[src/rtl/riscv_pkg.sv]
// Shared definitions for the RISC-V core front end: fetch FSM states,
// the canonical NOP and the major opcodes consumed by Main_decoder.
package riscv_pkg;

    localparam logic [31:0] NOP_INSTR = 32'h0000_0013;

    localparam logic [6:0] OP_LOAD   = 7'b0000011;
    localparam logic [6:0] OP_STORE  = 7'b0100011;
    localparam logic [6:0] OP_RTYPE  = 7'b0110011;
    localparam logic [6:0] OP_BRANCH = 7'b1100011;

    typedef enum logic [1:0] {
        FS_IDLE  = 2'd0,
        FS_FETCH = 2'd1,
        FS_HOLD  = 2'd2,
        FS_HALT  = 2'd3
    } fetch_state_e;

endpackage

[src/rtl/instr_fetch_pc_next.sv]
// Next-PC datapath: sequential increment, branch-target mux and the
// word-alignment check on taken branch targets.
module pc_next (
    input  logic [31:0] pc,
    input  logic        pc_src,
    input  logic [31:0] pc_target,
    output logic [31:0] pc_plus4,
    output logic [31:0] pc_new,
    output logic        misalign
);

    assign pc_plus4 = pc + 32'd4;
    assign pc_new   = pc_src ? pc_target : pc_plus4;
    // Only a taken branch can produce a misaligned fetch address.
    assign misalign = pc_src & (pc_target[1:0] != 2'b00);

endmodule

[src/rtl/instr_fetch.sv]
// Instruction fetch stage: holds the PC, requests one word per instruction
// and presents it stable to decode until the downstream stage retires it.
module instr_fetch
    import riscv_pkg::*;
#(
    parameter logic [31:0] RESET_PC = 32'h0000_0000
) (
    input  logic        clk,
    input  logic        reset,
    output logic        IReq,
    output logic [31:0] IAddr,
    input  logic        IValid,
    input  logic [31:0] IRData,
    output logic [31:0] Instr,
    output logic [6:0]  Op,
    output logic        InstrValid,
    output logic [31:0] PC,
    output logic [31:0] PCPlus4,
    input  logic        Advance,
    input  logic        PCSrc,
    input  logic [31:0] PCTarget,
    output logic        MisalignFault
);

    fetch_state_e state_q, state_d;
    logic [31:0]  pc_q, pc_d;
    logic [31:0]  instr_q, instr_d;
    logic         instr_valid_q, instr_valid_d;
    logic         fault_q, fault_d;

    logic [31:0]  pc_plus4;
    logic [31:0]  pc_new;
    logic         misalign;

    pc_next u_pc_next (
        .pc        (pc_q),
        .pc_src    (PCSrc),
        .pc_target (PCTarget),
        .pc_plus4  (pc_plus4),
        .pc_new    (pc_new),
        .misalign  (misalign)
    );

    always_comb begin
        state_d       = state_q;
        pc_d          = pc_q;
        instr_d       = instr_q;
        instr_valid_d = instr_valid_q;
        fault_d       = fault_q;

        unique case (state_q)
            FS_IDLE: state_d = FS_FETCH;
            FS_FETCH: begin
                if (IValid) begin
                    instr_d       = IRData;
                    instr_valid_d = 1'b1;
                    state_d       = FS_HOLD;
                end
            end
            FS_HOLD: begin
                if (Advance && instr_valid_q) begin
                    instr_d       = NOP_INSTR;
                    instr_valid_d = 1'b0;
                    if (misalign) begin
                        fault_d = 1'b1;
                        state_d = FS_HALT;
                    end else begin
                        pc_d    = pc_new;
                        state_d = FS_FETCH;
                    end
                end
            end
            FS_HALT: state_d = FS_HALT;
            default: state_d = FS_IDLE;
        endcase
    end

    always_ff @(posedge clk) begin
        if (reset) begin
            state_q       <= FS_IDLE;
            pc_q          <= RESET_PC;
            instr_q       <= NOP_INSTR;
            instr_valid_q <= 1'b0;
            fault_q       <= 1'b0;
        end else begin
            state_q       <= state_d;
            pc_q          <= pc_d;
            instr_q       <= instr_d;
            instr_valid_q <= instr_valid_d;
            fault_q       <= fault_d;
        end
    end

    // Every output below depends on registered state only.
    assign IReq          = (state_q == FS_FETCH);
    assign IAddr         = pc_q;
    assign PC            = pc_q;
    assign PCPlus4       = pc_plus4;
    assign Instr         = instr_q;
    assign Op            = instr_q[6:0];
    assign InstrValid    = instr_valid_q;
    assign MisalignFault = fault_q;

endmodule

[config.mk]
export PLATFORM = ihp-sg13g2
export DESIGN_NAME = instr_fetch
export DESIGN_NICKNAME = d
export VERILOG_FILES = /design/src/rtl/riscv_pkg.sv /design/src/rtl/instr_fetch_pc_next.sv /design/src/rtl/instr_fetch.sv
export SDC_FILE = /design/constraint.sdc
export NUM_CORES = 1
export LEC_CHECK = 0
export ABC_AREA = 1
export BUFFER_PORTS_ARGS = -buffer_cell sg13g2_buf_2
export CAP_MARGIN = 20
export CORE_MARGIN = 20
export CORE_UTILIZATION = 50
export CTS_BUF_LIST = sg13g2_buf_16
export DETAILED_ROUTE_END_ITERATION = 12
export HOLD_SLACK_MARGIN = 0.06
export PLACE_DENSITY_LB_ADDON = 0.3
export SLEW_MARGIN = 40
export SYNTH_ARGS = -nofsm -noshare
export SYNTH_HDL_FRONTEND = slang
export SYNTH_SLANG_ARGS = --single-unit
[constraint.sdc]
create_clock -name clk -period 7.26 [get_ports clk]
set_clock_uncertainty 0.1 [all_clocks]
set_input_delay 0.726 -clock clk [delete_from_list [all_inputs] [get_ports clk]]
set_output_delay 0.726 -clock clk [all_outputs]
set_load 0.01 [all_outputs]
==> results of run 1 <==
[state kept, by name, indices dropped and copies added, names as in the netlist]
signal / cells
InstrValid: 1
IAddr: 32
state_q: 2
Instr: 32
MisalignFault: 1
[final cells by class]
class / count / area (um^2)
fill: 514 / 2580
multi-input combinational: 243 / 2330
tie: 68 / 494
timing repair buffer: 237 / 2090
sequential: 68 / 3330
clock inverter: 12 / 65.3
clock buffer: 17 / 771
inverter: 31 / 171
[layer usage]
layer   global-route usage  routed length, um
Metal2               0.285               9930
Metal3               0.146               7340
Metal4             0.00177                660
Metal5                   0                  0
[path summary, 6_finish.rpt]
path	start	end	slack, ps
worst max-delay path	IAddr[2]	PCPlus4[30]	3430
worst min register to register	MisalignFault	MisalignFault	190
worst min-delay path	MisalignFault	MisalignFault	190
worst max register to register	IAddr[2]	IAddr[30]	4240
[report_power, final]
part | total, mW | internal, mW | switching (mW)
sequential | 0.526 | 0.521 | 0.00518
combinational | 0.0559 | 0.0244 | 0.0314
clock | 0.475 | 0.342 | 0.133
[cells by family (layout without fill, tap and decap cells)]
| group | Yosys count | in the layout |
|---|---|---|
| and+or+nand+nor | 120 | 120 |
| AOI/OAI and AO/OA | 107 | 107 |
| buffers and inverters | 94 | 297 |
| DFF | 68 | 68 |
| xor gates and xnor gates | 16 | 16 |
| other | 1 | 68 |
[metrics by stage]
| stage | utilization | instances |
|---|---|---|
| 6_report | 0.782 | 676 |
| 5_1_grt | 0.782 | 676 |
| 4_1_cts | 0.782 | 676 |
| 3_5_place_dp | 0.711 | 647 |
| 3_3_place_gp | 0.711 | 647 |
| 2_1_floorplan | - | 473 |
[critical path, delay by kind of cell, from the launching register on]
family | cells | cell delay [ps]
buf+inv | 1 | 80
simple gates | 13 | 2470
flops | 1 | 240
[placed cells by master (no fill, tap or decap), types with 11 or more instances in the layout]
cell      synthesis  layout
a22oi_1          59      59
buf_1            63      31
tiehi             1      68
buf_16            0      17
buf_2             0     206
dfrbpq_1         68      68
nand3_1          11      11
inv_1            30      42
nand2_1          32      32
nor2_1           44      44
a21oi_1          36      36
[synthesized netlist by cell type, drive strengths merged]
cell / number
a21oi: 37
o21ai: 9
tiehi: 1
nor2: 44
nand3: 11
nand4: 3
buf: 63
nor4: 1
nor2b: 10
nand2b: 3
xnor2: 10
inv: 31
nand2: 35
a22oi: 59
a221oi: 2
nor3: 10
and3: 1
dfrbpq: 68
xor2: 6
and2: 2
==> metrics.cfg, run 1 <==
[sta]
finalHoldViolations = 0
worstMarginPinSlew_ps = 430
setup_viol = 0
relSlewSlack = 0.829
drv_fanout = 1
slew_viol_final = 0
fin_crit_sh = 0.527
fmax_mhz = 261
setup_slack_ps = 3430
timing.hold.ws_ps = 194
rsz0062_at_grt = false
period_minus_slack_ps = 3830
finalSetupTns_ps = 0

[clock_network]
clk_pin_slew_ps = 20
clock_path_buffers = 2
cts_sinks = 68
htreeDepth = 4
cts_buffers = 17
hold_buffers = 0
postCtsSetupRepairBufs = 0
cts_resized = 0
insertion_delay_ps = 210
cts_root_buf = buf_16
cts_tree = built

[floorplan]
die_w_um = 152
die_area_um2 = 23200
io_pins = 207
rows = 28
num_tap_cells = 0
initial_utilization = 0.532
core_um2 = 11800
die_h_um = 152

[finish]
layout-drive-gt1-share = 0.345
area_growth_pct = 47.0
final_cell_area_um2 = 9260
final_nets = 735
diodes = 0

[drt]
drt_pre_antenna_iters = 4
drt-total-wl_mm = 17.9
wl_per_cell_um = 26.5
viasPerCell = 5.33
ant_nets = 0
vias = 3603
drt_iter0_markers = 267
remaining_drc_errors = 0

[synth]
synth_top_cell_by_area = dfrbpq_1
synth_area_leaders = dfrbpq_1 53%, a22oi_1 10%, buf_1 7.3%
synth_compound_area_frac = 0.173
synth_xor_area_frac = 0.0369
synth-warning-count = 1
syn_inst = 406
synth_area_per_cell_um2 = 15.5
synth-simple-area-share = 0.159
yosysTopAreaCellShare = 0.529
ys_ff_latch = 68
ys_types = 24
netlist_area_um2 = 6300
synthMuxAreaShare = 0
synth_comb_area_leader = compound AO/OA/AOI/OAI gates
synth-seq-area-share = 0.529

[power_and_ir_drop]
ir_drop_v = 0.00442
total_power_mw = 1.06
leakagePower_nw = 230
powerDensity_nw_per_um2 = 114

[worst_setup_path]
required_ps = 6430
path_max_fanout = 6
arrival_ps = 3000
r2r_cells = 14
crit_slowest_cell = nand4_1
cp-end-kind = primary output
slowest_delay_ps = 300
cp-start-kind = flip-flop
path_cells = nand2_2, nor3_2, nand4_1, nor3_2, nand4_1, nor3_2, nand4_1, nor3_2, nand3_1, nor3_2, nand2_2, nand2_1, and2_1, buf_2
worstSetupPathType = reg -> out
cpMostUsedCell = nor3_2

[placement]
numPortBuffers = 206
place_congestion = 0.646
dp_hpwl_mm = 14.8
post_dp_cell_area_um2 = 8420
place_ws_ps = 3730

[global_route]
antenna_found_initial = 0
grt-ovfl-total = 0
grt_pass1_vias = 3599
grt_pass1_wl_mm = 26.5
grt_max_degree = 17
gr-usage-all-layers = 0.104

[run_status]
failed_checks = fanout limit
status = finished with violations

[worst_hold_path]
min_path_cells = 2
holdCritPathClass = reg -> reg

[flow_run]
maxCapViolCount = 0

Power figures use the tool's default switching activity.
==> run 2, diff against run 1 <==
Settings changed: ABC_AREA 1 to 0, CORE_UTILIZATION 50 to 44.
Clock period 7.26 ns to 3.5 ns, I/O delays scaled along.
==> run 2 against run 1 <==
Against the previous run:
- non-clock buffer count up 7
- clock-buffer cell count unchanged
- utilization down 13 points
- sequential share of layout area down 2.6 points
- synthesized area up 12%
- sequential power up 110%
- the run still ends with fanout limit unresolved
- flip-flop and latch count unchanged
- highest routed layer is now Metal5
- register-to-register slack worse by 2700 ps
==> metrics.cfg, run 2 <==
[clock_network]
cts_sinks = 68
cts_tree = built
htreeDepth = 4
clk_pin_slew_ps = 30
cts_buffers = 17
clock_path_buffers = 2
cts_root_buf = buf_16
hold_buffers = 0
insertion_delay_ps = 210
postCtsSetupRepairBufs = 0
cts_resized = 0

[worst_setup_path]
crit_buf_inv = 1
crit_slowest_cell = nor4_1
path_cells = nand4_1, nor4_1, nand3_1, xnor2_1, buf_2
worstSetupPathType = reg -> out
cp-end-kind = primary output
crit_family = simple AND/OR/NAND/NOR gates
arrival_ps = 1930
path_max_fanout = 8
cp-start-kind = flip-flop
slowest_delay_ps = 580
required_ps = 3050

[synth]
synth_area_leaders = dfrbpq_1 47%, buf_1 6.8%, a22oi_1 6.8%
syn_inst = 465
synth-seq-area-share = 0.474
ys_types = 29
netlist_area_um2 = 7030
synthFlopType = dfrbpq_1
synth_commonest_cells = 68 x dfrbpq_1, 66 x buf_1, 61 x nor2_1, 44 x a22oi_1, 30 x nand2_1
ys_ff_latch = 68
yosysTopAreaCellShare = 0.474
synth_area_per_cell_um2 = 15.1
synth.most_common_cell = dfrbpq_1
synth_top_cell_by_area = dfrbpq_1
synth-warning-count = 1

[power_and_ir_drop]
intPower_mw = 1.84
powerDensity_nw_per_um2 = 221
total_power_mw = 2.21
p_seq_frac = 0.491
swShare = 0.167
leakagePower_nw = 396
power_frac_comb = 0.055
power.share.clock = 0.454
switching_power_mw = 0.369
ir_drop_v = 0.00944

[floorplan]
io_pins = 207
die_area_um2 = 27700
initial_utilization = 0.460
die_h_um = 166
die_w_um = 166
rows = 32
num_tap_cells = 0
core_um2 = 15300

[placement]
dp_hpwl_mm = 16.7
dp.cells = 708
place_congestion = 0.602
numPortBuffers = 206

[drt]
drt-metal2-wl_mm = 11.1
metal3_length_mm = 8.67
drt-total-wl_mm = 20.5
wl_per_cell_um = 27.8
viasPerCell = 5.63
ant_nets = 0
wl_metal4_um = 688
drt_iter0_markers = 269
remaining_drc_errors = 0
drt_pre_antenna_iters = 5
vias = 4146

[finish]
diodes = 0
area_growth_pct = 42.0
layout_common_cells = 206 x buf_2, 68 x dfrbpq_1, 68 x tiehi
final_nets = 796
final_common_cell = buf_2
layout-drive-gt1-share = 0.305
postLayoutCoreUtil = 0.654
finalNonFillerCells = 737

[global_route]
grt-ovfl-total = 0
grt_pass1_vias = 4094
grt_pass1_wl_mm = 30.0
antenna_found_initial = 0
grt_max_degree = 17
gr-usage-all-layers = 0.0960

[sta]
setup_viol = 0
timing.hold.ws_ps = 195
period_minus_slack_ps = 2380
relSlewSlack = 0.735
slew_viol_final = 0
fin_crit_sh = 0.681
finalSetupTns_ps = 0
rsz0062_at_grt = false
finalHoldViolations = 0
worstMarginPinSlew_ps = 664
drv_fanout = 1
fmax_mhz = 419

[flow_run]
maxCapViolCount = 0

[run_status]
failed_checks = fanout limit
status = finished with violations

[worst_hold_path]
holdCritPathClass = reg -> reg

## run 2: cell count changes in the layout (fill, tap and decap cells not counted), sizes merged, moves of 13 or more
cell   before  now
xnor2      10   23
inv        43   26
nor2       44   61
o21ai       9   26
a21oi      37   16
a22oi      59   44
## run 2: power by group through the flow
stage | Sequential (mW) | Combinational, mW | Clock [mW]
2_1_floorplan | 1.09 | 0.0553 | 0
3_3_place_gp | 1.09 | 0.116 | 0
3_5_place_dp | 1.09 | 0.119 | 0
4_1_cts | 1.08 | 0.120 | 1.01
5_1_grt | 1.09 | 0.133 | 1.04
6_report | 1.08 | 0.122 | 1.00
## run 2: worst reg2reg max path: cells and delay by family (launching register included)
family | cells | stage delay [ps]
AND/OR/NAND/NOR | 3 | 1200
AO/OA/AOI/OAI | 1 | 130
flip-flops | 1 | 250
XOR/XNOR | 1 | 150
## run 2: metrics by stage
stage / setup WS (ps) / instance area (um^2)
after detailed placement: 1340 / 9150
after global routing: 989 / 9990
after global placement: 1400 / 9150
after floorplan: 1820 / 7520
after CTS: 1100 / 9990
final: 1120 / 9990
## run 2: logic make-up after synthesis
logic type / count (synthesis) / synth area share
flops: 68 / 0.474
xor+xnor: 29 / 0.0599
other cells: 1 / 0.00103
mux: 2 / 0.00516
buf+inv: 82 / 0.0836
compound gates: 101 / 0.150
simple gates: 182 / 0.226
## run 2: final timing paths
check,from,cells after the start,slack [ps],endpoint
worst max-delay path,IAddr[5],5,1120,PCPlus4[16]
worst min-delay path,IAddr[0],1,190,IAddr[0]
worst max register to register,IAddr[5],5,1560,IAddr[16]
worst min register to register,IAddr[0],1,190,IAddr[0]
## run 2: area by class of cell
cell class | instances | area (um^2)
fill | 792 | 5280
sequential | 68 | 3330
multi-input combinational | 314 | 3100
timing repair buffer | 244 | 2140
clock buffer | 17 | 771
tie | 68 | 494
inverter | 14 | 76.2
clock inverter | 12 | 65.3
## run 2: layer usage
metal	GRT usage	vias up	part of all wire
Metal5	0	-	0.00034
Metal4	0.000162	2	0.034
Metal3	0.142	152	0.42
Metal2	0.255	1890	0.54
Metal1	-	2102	-
==> run 3, diff against run 2 <==
Clock period 3.5 ns to 2 ns, I/O delays scaled along.
==> run 3 against run 2 <==
Against the previous run:
- the run still ends with fanout limit unresolved
- combinational power grew 75%
- final cell count up 1.4%
- largest cell class unchanged
- highest routed layer is now Metal4
- critical endpoint is now PCPlus4[21]
- global-route usage increased by 0.20 points
- total power rose by 75%
==> metrics.cfg, run 3 (synthesis results as in run 2) <==
[sta]
worstMarginPinSlew_ps = 549
timing.hold.ws_ps = 82.2
period_minus_slack_ps = 1830
rsz0062_at_grt = false
setup_viol = 0
finalHoldViolations = 0
fin_crit_sh = 0.917
setup_slack_ps = 165
relSlewSlack = 0.781
finalSetupTns_ps = 0
drv_fanout = 1
slew_viol_final = 0
fmax_mhz = 545

[run_status]
failed_checks = fanout limit
status = finished with violations

[power_and_ir_drop]
leakagePower_nw = 388
intPower_mw = 3.22
power.share.clock = 0.452
switching_power_mw = 0.639
p_seq_frac = 0.493
power_frac_comb = 0.055
swShare = 0.166
ir_drop_v = 0.00934
powerDensity_nw_per_um2 = 383

[worst_hold_path]
min_path_cells = 2
hold_start = reset
holdCritPathClass = in -> reg

[drt]
vias = 4159
wl_per_cell_um = 27.4
remaining_drc_errors = 0
drt_iter0_markers = 289
drt-metal2-wl_mm = 11.2
metal3_length_mm = 8.69
wl_metal4_um = 650
drt-total-wl_mm = 20.5
drt_pre_antenna_iters = 5
ant_nets = 0
viasPerCell = 5.57

[worst_setup_path]
regToRegStartpoint = state_q[0]
worstSetupPathType = reg -> out
cp-end-kind = primary output
crit_family = simple AND/OR/NAND/NOR gates
path_max_fanout = 8
path_depth = 7
arrival_ps = 1530
crit_buf_inv = 3
required_ps = 1700
crit_slowest_cell = dfrbpq_1
path_cells = nand4_1, buf_2, buf_1, nor4_1, nand4_1, xnor2_1, buf_2
slowest_delay_ps = 270
r2r_cells = 6
cp-startpoint = IAddr[9]
cp-start-kind = flip-flop

[finish]
fillers = 806
area_growth_pct = 43.3
layout_common_cells = 208 x buf_2, 68 x dfrbpq_1, 68 x tiehi
finalNonFillerCells = 747
multi_input_area_um2 = 3100
final_common_cell = buf_2
seq_area_um2 = 3330
final_nets = 806
diodes = 0
layout-drive-gt1-share = 0.307

[placement]
dp.cells = 710
dp_hpwl_mm = 16.9
place_congestion = 0.600
numPortBuffers = 206
place_ws_ps = 315

[clock_network]
clock_path_buffers = 2
htreeDepth = 4
clk_pin_slew_ps = 20
cts_tree = built
cts_buffers = 17
cts_root_buf = buf_16
cts_sinks = 68
insertion_delay_ps = 210
cts_resized = 0

[floorplan]
die_w_um = 166
num_tap_cells = 0
die_area_um2 = 27700
io_pins = 207
die_h_um = 166
core_um2 = 15300
initial_utilization = 0.460
rows = 32

[global_route]
grt-ovfl-total = 0
grt_pass1_vias = 4214
grt_pass1_wl_mm = 30.5
grt_max_degree = 17
antenna_found_initial = 0
gr-usage-all-layers = 0.0980

[flow_run]
maxCapViolCount = 0

[run 3: cell types whose count changed in the layout (fill, tap and decap cells not counted)]
cell / before / now
buf_1: 38 / 44
buf_4: 0 / 2
buf_2: 206 / 208
[run 3: power groups by stage]
stage               Sequential, mW  Clock, mW  Combinational, mW
finish                        1.90       1.74              0.213
global route                  1.90       1.82              0.235
CTS                           1.90       1.77              0.210
detailed placement            1.91          0              0.209
global placement              1.91          0              0.204
floorplan                     1.92          0             0.0968
[run 3: worst paths after layout]
kind | to | slack (ps)
min | IAddr[24] | 80
min reg2reg | IAddr[1] | 200
max | PCPlus4[21] | 170
max reg2reg | Instr[21] | 360
[run 3: per-layer routing]
layer,share of wire,global-route usage,vias to the layer above
Metal5,0,0,-
Metal4,0.032,0,0
Metal3,0.42,0.145,122
Metal1,-,-,2127
Metal2,0.54,0.261,1910
[run 3: repair_timing]
item | 4_1_cts | 5_1_grt
hold buffers | 0 | 0
endpoints found under the setup margin | 0 | 6
setup buffers | 0 | 8
[run 3: through the flow]
step	utilization	area, um^2	total power [mW]
final	0.660	10100	3.86
after global routing	0.660	10100	3.96
after CTS	0.655	10000	3.88
after detailed placement	0.600	9170	2.12
after global placement	0.600	9170	2.12
after floorplan	-	7520	2.01
[run 3: final cells by class]
cell class / instances / area share
sequential: 68 / 0.331
multi-input combinational: 314 / 0.308
timing repair buffer: 254 / 0.222
clock buffer: 17 / 0.0765
tie: 68 / 0.0490
inverter: 14 / 0.00756
clock inverter: 12 / 0.00648
